<file path="config.mk">
export PLATFORM = ihp-sg13g2
export DESIGN_NAME = voter_tally_flat
export DESIGN_NICKNAME = d
export VERILOG_FILES = /design/src/rtl/voter_pkg.sv /design/src/rtl/voter_tally_if.sv /design/src/rtl/voter_classify.sv /design/src/rtl/voter_tally.sv /design/src/flat_wrapper.sv
export SDC_FILE = /design/constraint.sdc
export NUM_CORES = 1
export LEC_CHECK = 0
export ABC_CLOCK_PERIOD_IN_PS = 800
export BUFFER_PORTS_ARGS = -buffer_cell sg13g2_buf_2
export CORE_AREA = 35 35 98 101
export CTS_CLUSTER_DIAMETER = 80
export DETAILED_ROUTE_END_ITERATION = 10
export DIE_AREA = 0 0 133 136
export GPL_ROUTABILITY_DRIVEN = 0
export PLACE_DENSITY_LB_ADDON = 0.12
export SLEW_MARGIN = 20
export SYNTH_ARGS = -nofsm -noshare
export SYNTH_HDL_FRONTEND = slang
export SYNTH_SLANG_ARGS = --single-unit
</file>
<file path="constraint.sdc">
create_clock -name clk -period 0.8 [get_ports clk]
set_input_delay 0.08 -clock clk [delete_from_list [all_inputs] [get_ports clk]]
set_output_delay 0.08 -clock clk [all_outputs]
set_load 0.01 [all_outputs]
</file>
<file path="src/rtl/voter_pkg.sv">
// voter_pkg: shared constants for the four-member majority voter.
//   - Outcome bit positions and one-hot encodings (O is indexed [3:1]).
//   - Popcount thresholds for pass / tie.
//   - popcount4(): yes-vote counter for a 4-bit ballot.
package voter_pkg;

    typedef logic [3:1] outcome_t;

    // Bit positions inside the [3:1] outcome vector.
    localparam int PASS_BIT = 3;
    localparam int TIE_BIT  = 2;
    localparam int FAIL_BIT = 1;

    localparam outcome_t OUT_PASS = 3'b100;
    localparam outcome_t OUT_TIE  = 3'b010;
    localparam outcome_t OUT_FAIL = 3'b001;
    localparam outcome_t OUT_NONE = 3'b000;

    // Sized to match the 3-bit popcount so comparisons stay width-clean.
    localparam logic [2:0] PASS_MIN = 3'd3;
    localparam logic [2:0] TIE_CNT  = 3'd2;

    function automatic logic [2:0] popcount4(input logic [3:0] v);
        logic [2:0] cnt;
        cnt = 3'd0;
        for (int i = 0; i < 4; i++) begin
            cnt = cnt + {2'b00, v[i]};
        end
        return cnt;
    endfunction

endpackage

</file>
<file path="src/rtl/voter_tally_if.sv">
// voter_tally_if: ballot-in / result-out bundle for voter_tally.
//   in_vld, I        : ballot from the collection logic (master drives).
//   out_vld, O       : registered result and its valid strobe (slave drives).
//   yes_cnt          : yes-vote count of the last accepted ballot.
//   pass_cnt, tie_cnt, fail_cnt : saturating outcome totals, present only
//                      when VOTER_STATS_EN is defined.
// Parameter CNT_W sets the statistics counter width.
interface voter_tally_if #(
    parameter int CNT_W = 16
);
    import voter_pkg::*;

    logic       in_vld;
    logic [3:0] I;
    logic       out_vld;
    outcome_t   O;
    logic [2:0] yes_cnt;
`ifdef VOTER_STATS_EN
    logic [CNT_W-1:0] pass_cnt;
    logic [CNT_W-1:0] tie_cnt;
    logic [CNT_W-1:0] fail_cnt;
`endif

    if (CNT_W < 1) begin : g_cnt_w_check
        $error("voter_tally_if: CNT_W must be at least 1");
    end

    modport master (
        output in_vld, I,
        input  out_vld, O, yes_cnt
`ifdef VOTER_STATS_EN
        , input pass_cnt, tie_cnt, fail_cnt
`endif
    );

    modport slave (
        input  in_vld, I,
        output out_vld, O, yes_cnt
`ifdef VOTER_STATS_EN
        , output pass_cnt, tie_cnt, fail_cnt
`endif
    );

endinterface

</file>
<file path="src/rtl/voter_classify.sv">
// voter_classify: purely combinational ballot classifier.
//   ballot   [3:0] in  : one bit per member, 1 = yes.
//   popcount [2:0] out : number of yes votes (0..4).
//   outcome  [3:1] out : one-hot pass / tie / fail.
module voter_classify
    import voter_pkg::*;
(
    input  logic [3:0] ballot,
    output logic [2:0] popcount,
    output outcome_t   outcome
);

    always_comb begin
        // NOTE: every output gets a default first so no path leaves it unassigned (no latch).
        popcount = popcount4(ballot);
        outcome  = OUT_FAIL;
        if (popcount >= PASS_MIN) begin
            outcome = OUT_PASS;
        end else if (popcount == TIE_CNT) begin
            outcome = OUT_TIE;
        end
    end

endmodule

</file>
<file path="src/rtl/voter_tally.sv">
// voter_tally: registered four-member majority voter.
//   clk  : rising-edge clock.
//   rst  : asynchronous, active-high reset; forces O = none, yes_cnt = 0,
//          out_vld = 0 and clears the statistics.
//   bus  : voter_tally_if.slave -- ballot in (in_vld, I), result out
//          (out_vld, O, yes_cnt) one cycle later; O and yes_cnt hold while
//          no ballot is accepted.
// Optional: define VOTER_STATS_EN to add saturating CNT_W-bit pass/tie/fail
// totals that update on the same edge as O.
module voter_tally
    import voter_pkg::*;
#(
    parameter int CNT_W = 16
) (
    input  logic          clk,
    input  logic          rst,
    voter_tally_if.slave  bus
);

    logic [2:0] cls_pop;
    outcome_t   cls_out;

    voter_classify u_classify (
        .ballot   (bus.I),
        .popcount (cls_pop),
        .outcome  (cls_out)
    );

    if (CNT_W < 1) begin : g_cnt_w_check
        $error("voter_tally: CNT_W must be at least 1");
    end

    // Result registers. A ballot presented while rst is high is dropped
    // because the reset branch wins on that edge.
    always_ff @(posedge clk or posedge rst) begin
        if (rst) begin
            bus.out_vld <= 1'b0;
            bus.O       <= OUT_NONE;
            bus.yes_cnt <= 3'd0;
        end else begin
            // NOTE: sequential state uses non-blocking assignment so all registers update together.
            bus.out_vld <= bus.in_vld;
            if (bus.in_vld) begin
                bus.O       <= cls_out;
                bus.yes_cnt <= cls_pop;
            end
        end
    end

`ifdef VOTER_STATS_EN
    localparam logic [CNT_W-1:0] CNT_MAX = '1;

    // Each counter sticks at all-ones independently of the other two.
    always_ff @(posedge clk or posedge rst) begin
        if (rst) begin
            bus.pass_cnt <= '0;
            bus.tie_cnt  <= '0;
            bus.fail_cnt <= '0;
        end else if (bus.in_vld) begin
            if (cls_out[PASS_BIT] && bus.pass_cnt != CNT_MAX) begin
                bus.pass_cnt <= bus.pass_cnt + CNT_W'(1);
            end
            if (cls_out[TIE_BIT] && bus.tie_cnt != CNT_MAX) begin
                bus.tie_cnt <= bus.tie_cnt + CNT_W'(1);
            end
            if (cls_out[FAIL_BIT] && bus.fail_cnt != CNT_MAX) begin
                bus.fail_cnt <= bus.fail_cnt + CNT_W'(1);
            end
        end
    end
`endif

endmodule

</file>
<file path="src/flat_wrapper.sv">
// flat-port wrapper written by rule: the top's interface ports become plain ports
module voter_tally_flat import voter_pkg::*;
#(
    parameter int CNT_W = 16
)
  (clk, rst, bus_in_vld, bus_I, bus_out_vld, bus_O, bus_yes_cnt);
  voter_tally_if #(.CNT_W(CNT_W)) bus_i ();
  input  logic clk;
  input  logic rst;
  input wire logic [$bits(bus_i.in_vld)-1:0] bus_in_vld;
  input wire logic [$bits(bus_i.I)-1:0] bus_I;
  output wire logic [$bits(bus_i.out_vld)-1:0] bus_out_vld;
  output wire logic [$bits(bus_i.O)-1:0] bus_O;
  output wire logic [$bits(bus_i.yes_cnt)-1:0] bus_yes_cnt;
  assign bus_i.in_vld = bus_in_vld;
  assign bus_i.I = bus_I;
  assign bus_out_vld = bus_i.out_vld;
  assign bus_O = bus_i.O;
  assign bus_yes_cnt = bus_i.yes_cnt;
  voter_tally #(.CNT_W(CNT_W)) u_core (.clk(clk), .rst(rst), .bus(bus_i));
endmodule
</file>
# Yosys cells after proc, flatten, opt, wreduce, memory -nomap -nowiden
# Index checks and enable logic that the tools add are counted.
# W data, S select, Z words.
dict set report classes {
  n_addsub 3
  magnitude_cmp 1
  eq_ne 1
  mux 2
}
# operator n
set op_table {}
lappend op_table {{$add A2 B1 Y3} 1}
lappend op_table {{$add A3 B1 Y3} 1}
lappend op_table {{$eq A3 B2 Y1 const B} 1}
lappend op_table {{$ge A3 B2 Y1 const B} 1}
lappend op_table {{$mux W3} 1}
lappend op_table {{$add A1 B1 Y2} 1}
lappend op_table {{$mux W2} 1}
dict set report word_totals {
  ff_bits 7
  in_bits 7
  out_inout_bits 7
  elab_cells 10
}

# Longest topological paths before layout
dict set report logic_depth {
  ltp_word 6
  ltp_mapped 5
  depth_no_buf 4
}

# By module
# From an unflattened synthesis, not the netlist that was laid out.
dict set report hier_totals {
  hier_cells 32
  hier_area_um2 671.3
}
# mod n_inst cells_each area_each_um2 seq_area_each_um2
set modules_own_cells {}
lappend modules_own_cells {voter_tally 1 15 480.8 342.9}
lappend modules_own_cells {voter_classify 1 17 190.5 0.0}

# Least setup slack after synthesis
# OpenSTA, ideal clock, no wires.
dict set report synth_path {
  kind {in2reg}
  startpoint {in bus_I[2]}
  endpoint {reg, netlist name u_core.bus.yes_cnt[1]}
  setup_ns 0.119
  arrival_ns 0.421
  slack_ns 0.260
  cell_stages 4
  path_buffers 0
  cell_sequence {and2_1 -> and3_1 -> nor2b_1 -> a21o_1}
}
dict set report synth_via {
  elab_chain_len 2
}
# item line_no
set synth_lines {}
lappend synth_lines {{start: declaration} flat_wrapper.sv:11} ;# input wire logic [$bits(bus_i.I)-1:0] bus_I;
lappend synth_lines {{$add A2 B1 Y3} voter_pkg.sv:27} ;# cnt = cnt + {2'b00, v[i]};
lappend synth_lines {{$add A3 B1 Y3} voter_pkg.sv:27}
# Every way passes these cells.
# A chain may end at the register's enable or synchronous reset.

# Worst setup path in the final report
dict set report layout_path {
  startpoint {reg, netlist name u_core.bus.O[1]}
  endpoint {out bus_O[1]}
}
# item line_no
set layout_lines {}
lappend layout_lines {{end: declaration} flat_wrapper.sv:13} ;# output wire logic [$bits(bus_i.O)-1:0] bus_O;
# No word-level cell between the ends.

==> report_table.html <==
<table>
<tr><th>Metric</th><th>Value</th></tr>
<tr><th colspan="2">Die</th></tr>
<tr><td>Cell Rows</td><td>16</td></tr>
<tr><td>Die width</td><td>133 microns</td></tr>
<tr><td>Die outline area</td><td>18100 sq um</td></tr>
<tr><td>CORE AREA</td><td>3800 sq um</td></tr>
<tr><td># IOs</td><td>14</td></tr>
<tr><td>Starting utilization of the core area</td><td>0.176</td></tr>
<tr><td>Tapcell count</td><td>0</td></tr>
<tr><td>Die Ht</td><td>136 microns</td></tr>
<tr><th colspan="2">Clock tree</th></tr>
<tr><td>Post-cts repair resize count</td><td>0</td></tr>
<tr><td>Clock transition time at the flip-flop clock pins of the worst setup and hold paths</td><td>0.04 ns</td></tr>
<tr><td>Maximum clock path buffer count</td><td>2</td></tr>
<tr><td>Num CTS Buffers</td><td>3</td></tr>
<tr><td># hold bufs at CTS</td><td>0</td></tr>
<tr><td>Clock root buffer master</td><td>buf_2</td></tr>
<tr><td>CTS tree</td><td>done</td></tr>
<tr><td>Source-to-sink clock delay at the later pin of the worst-skew pair</td><td>0.15 ns</td></tr>
<tr><td>Sink count of the clock tree</td><td>7</td></tr>
<tr><td>Post-CTS Setup Inserts</td><td>0</td></tr>
<tr><td>H-tree lvl count</td><td>1</td></tr>
<tr><th colspan="2">Worst setup path</th></tr>
<tr><td>Arrival time at the worst endpoint</td><td>0.44 ns</td></tr>
<tr><td>Crit path capture type</td><td>output pin</td></tr>
<tr><td>Setup CP Type</td><td>register to output pin</td></tr>
<tr><td>Biggest cell delay along the critical path</td><td>0.19 ns</td></tr>
<tr><td>Total stage count of the critical path</td><td>1</td></tr>
<tr><td>Critical path peak fanout</td><td>2</td></tr>
<tr><td>Required time at the endpoint of the critical path</td><td>0.72 ns</td></tr>
<tr><td>Cell breakdown of the critical path</td><td>buf_2</td></tr>
<tr><td>Standard cell with the maximum stage delay on the critical path</td><td>dfrbpq_1</td></tr>
<tr><td>FF-to-FF path depth</td><td>2</td></tr>
<tr><td>Worst reg2reg setup slack</td><td>0.33 ns</td></tr>
<tr><td>Worst reg2reg startpoint</td><td>u_core.bus.yes_cnt[1]</td></tr>
<tr><td>Family with the most delay on the worst path</td><td>flip-flops</td></tr>
<tr><td>Type of origin of the critical path</td><td>register</td></tr>
<tr><td>Count of buffering cells on the critical path with inverters included</td><td>1</td></tr>
<tr><td>RR Endpoint</td><td>u_core.bus.yes_cnt[1]</td></tr>
<tr><th colspan="2">Job</th></tr>
<tr><td>Max_cap viols</td><td>0</td></tr>
<tr><th colspan="2">STA</th></tr>
<tr><td>Number of max-fanout violations in the final report</td><td>0</td></tr>
<tr><td>Setup repair after global routing missed its margin</td><td>no</td></tr>
<tr><td>Portion of the clock cycle consumed by the worst path in the final layout</td><td>0.644</td></tr>
<tr><td>Number of setup violations in the final report</td><td>0</td></tr>
<tr><td>Max_slew headroom</td><td>0.923</td></tr>
<tr><td>Maximum operating frequency</td><td>1.94 GHz</td></tr>
<tr><td>Transition time at the pin with the least slew margin</td><td>0.193 ns</td></tr>
<tr><td>Min cycle time layout</td><td>0.515 ns</td></tr>
<tr><td>Setup TNS</td><td>0 ns</td></tr>
<tr><td>Final Hold Violating Endpoints</td><td>0</td></tr>
<tr><td>Worst clock skew</td><td>0 ns</td></tr>
<tr><td>Count of pins over their slew limit</td><td>0</td></tr>
<tr><th colspan="2">Cells and area</th></tr>
<tr><td>Design area</td><td>802 sq um</td></tr>
<tr><td>Fillers</td><td>280</td></tr>
<tr><td>Synth-to-Final Area Change</td><td>20.1%</td></tr>
<tr><td>Share of final-layout standard cells stronger than drive strength 1</td><td>0.396</td></tr>
<tr><td>Combined area of the multi-input logic cells</td><td>278 sq um</td></tr>
<tr><td>Sequential cell area in the final layout</td><td>343 sq um</td></tr>
<tr><td>Number of antenna repair diodes</td><td>0</td></tr>
<tr><td>Post-layout nets</td><td>61</td></tr>
<tr><th colspan="2">Synthesis</th></tr>
<tr><td>Post-Syn Area per Cell</td><td>18.5 sq um</td></tr>
<tr><td>Netlist area before placement</td><td>668 sq um</td></tr>
<tr><td>Register bit total from synthesis</td><td>7</td></tr>
<tr><td>Cells after synthesis</td><td>36</td></tr>
<tr><td>Area fraction of the dominant cell type after synthesis</td><td>0.514</td></tr>
<tr><td>Number of distinct standard cells referenced by the synthesized netlist</td><td>20</td></tr>
<tr><td>Sequential area share after synthesis</td><td>0.514</td></tr>
<tr><td>Net count after synthesis</td><td>43</td></tr>
<tr><td>Cell taking the most area after synthesis</td><td>dfrbpq_1</td></tr>
<tr><td>Biggest area contributors in the synthesized netlist</td><td>dfrbpq_1 (51%), xor2_1 (6.5%), a21oi_2 (4.3%), buf_8 (3.5%), a22oi_1 (3.2%)</td></tr>
<tr><td>Number of warnings reported in the yosys synthesis log</td><td>1</td></tr>
<tr><th colspan="2">Routing</th></tr>
<tr><td>Count of nets left with antenna violations after detail routing</td><td>0</td></tr>
<tr><td>Vias per inst</td><td>5.60</td></tr>
<tr><td>Routed wire length</td><td>1490 microns</td></tr>
<tr><td>DR WL/cell</td><td>28.2 microns</td></tr>
<tr><td>Via total after detailed routing</td><td>297</td></tr>
<tr><td>Detailed-router iteration count before antenna repair</td><td>2</td></tr>
<tr><td>DRC violation total after the first TritonRoute iteration</td><td>12</td></tr>
<tr><td>Number of remaining DRC errors</td><td>0</td></tr>
<tr><th colspan="2">Power and ir drop</th></tr>
<tr><td>Peak VDD IR</td><td>2.34 mV</td></tr>
<tr><td>Portion of total power attributed to sequential cells</td><td>0.650</td></tr>
<tr><td>Reported leakage power</td><td>0.189 uW</td></tr>
<tr><td>Proportion of power drawn by combinational gates</td><td>0.152</td></tr>
<tr><td>Cell internal pwr</td><td>651 uW</td></tr>
<tr><td>Net Sw Frac</td><td>0.191</td></tr>
<tr><td>Cell area power density</td><td>1000 nW/um^2</td></tr>
<tr><td>Sw Pwr</td><td>154 uW</td></tr>
<tr><td>Share of power burned in the clock network</td><td>0.198</td></tr>
<tr><th colspan="2">Hold path</th></tr>
<tr><td>Number of stages on the worst hold path</td><td>1</td></tr>
<tr><td>Beginning of the worst hold path</td><td>bus_in_vld</td></tr>
<tr><td>Type of the most critical hold path</td><td>input port to register</td></tr>
<tr><td>Hold EP</td><td>u_core.bus.out_vld</td></tr>
<tr><th colspan="2">Place</th></tr>
<tr><td>Placed Instance Area</td><td>769 sq um</td></tr>
<tr><td>Post-DP HPWL</td><td>1290 microns</td></tr>
<tr><td>Port Buf Inserts</td><td>13</td></tr>
<tr><th colspan="2">GRT</th></tr>
<tr><td>Maximum number of pins on one net before global-route repair</td><td>8</td></tr>
<tr><td>Wire length of the first global-routing pass</td><td>2160 microns</td></tr>
<tr><td>Antenna violations before repair</td><td>0</td></tr>
<tr><td>Total track usage</td><td>0.0120</td></tr>
<tr><td>Vias in the first global route</td><td>332</td></tr>
<tr><td>Gr ovfl total</td><td>0</td></tr>
<tr><th colspan="2">Outcome</th></tr>
<tr><td>Status</td><td>finished clean</td></tr>
</table>
-- cell usage in the layout (no fill, tap or decap), drive strengths merged --
| cell type | synthesis | final |
|---|---|---|
| a21o | 1 | 1 |
| a21oi | 4 | 4 |
| a221oi | 1 | 1 |
| a22oi | 2 | 2 |
| and2 | 2 | 2 |
| and3 | 1 | 1 |
| buf | 1 | 17 |
| dfrbpq | 7 | 7 |
| inv | 4 | 5 |
| mux2 | 2 | 2 |
| nand2 | 1 | 1 |
| nor2 | 3 | 3 |
| nor2b | 2 | 2 |
| nor3 | 1 | 1 |
| or2 | 1 | 1 |
| xor2 | 3 | 3 |
-- cell usage after synthesis --
library cell / n
a21o_1: 1
a21oi_1: 2
a21oi_2: 2
a221oi_1: 1
a22oi_1: 2
and2_1: 2
and3_1: 1
buf_8: 1
dfrbpq_1: 7
inv_1: 3
inv_2: 1
mux2_1: 1
mux2_2: 1
nand2_1: 1
nor2_1: 2
nor2_2: 1
nor2b_1: 2
nor3_1: 1
or2_1: 1
xor2_1: 3
-- per-stage QoR --
step / cells / hold WS (ns) / worst slack [ns] / util / total power, uW
2_1_floorplan: 36 / 0.112 / 0.260 / - / 597
3_3_place_gp: 49 / 0.222 / 0.105 / 0.202 / 660
3_5_place_dp: 49 / 0.223 / 0.116 / 0.202 / 658
4_1_cts: 53 / 0.0617 / 0.264 / 0.211 / 817
5_1_grt: 53 / 0.0566 / 0.246 / 0.211 / 842
6_report: 53 / 0.0613 / 0.285 / 0.211 / 806
-- flip-flops by register name, indices dropped and copies added, names as in the netlist --
signal / cells
u_core.bus.O: 3
u_core.bus.out_vld: 1
u_core.bus.yes_cnt: 3
-- power by group through the flow --
stage                     registers (uW)  clock network, uW  logic [uW]
after floorplan                      536                  0        61.2
after global placement               530                  0         131
after detailed placement             530                  0         128
after CTS                            525                164         128
after global routing                 527                177         138
final                                524                159         122
-- cells by family (layout without fill, tap and decap cells) --
family / count (synthesis) / in the layout / share of synthesized area
compound gates: 8 / 8 / 0.144
xor+xnor: 3 / 3 / 0.0652
buf+inv: 5 / 22 / 0.0707
flops: 7 / 7 / 0.514
mux: 2 / 2 / 0.0571
simple gates: 11 / 11 / 0.149
-- worst max path at each step --
| stage | from | end | slack [ns] |
|---|---|---|---|
| floorplan | bus_I[2] | u_core.bus.yes_cnt[1] | 0.26 |
| global placement | bus_I[0] | u_core.bus.yes_cnt[0] | 0.11 |
| detailed placement | bus_I[0] | u_core.bus.yes_cnt[0] | 0.12 |
| CTS | u_core.bus.yes_cnt[0] | bus_yes_cnt[0] | 0.26 |
| global route | u_core.bus.yes_cnt[0] | bus_yes_cnt[0] | 0.25 |
| finish | u_core.bus.O[1] | bus_O[1] | 0.28 |
-- final cells by class --
cell class / count / share of cell area
Sequential cell: 7 / 0.428
Inverter: 4 / 0.0294
Clock inverter: 1 / 0.00679
Multi-Input combinational cell: 24 / 0.346
Clock buffer: 3 / 0.0339
Timing Repair Buffer: 14 / 0.156
-- metal layers --
metal | routed length, microns | GRT usage | up-vias
Metal4 | 3 | 0 | 0
Metal1 | - | - | 159
Metal3 | 796 | 0.0236 | 2
Metal2 | 692 | 0.0243 | 136
Metal5 | 0 | 0 | -
Note: power is estimated with default switching activity, not from simulation.
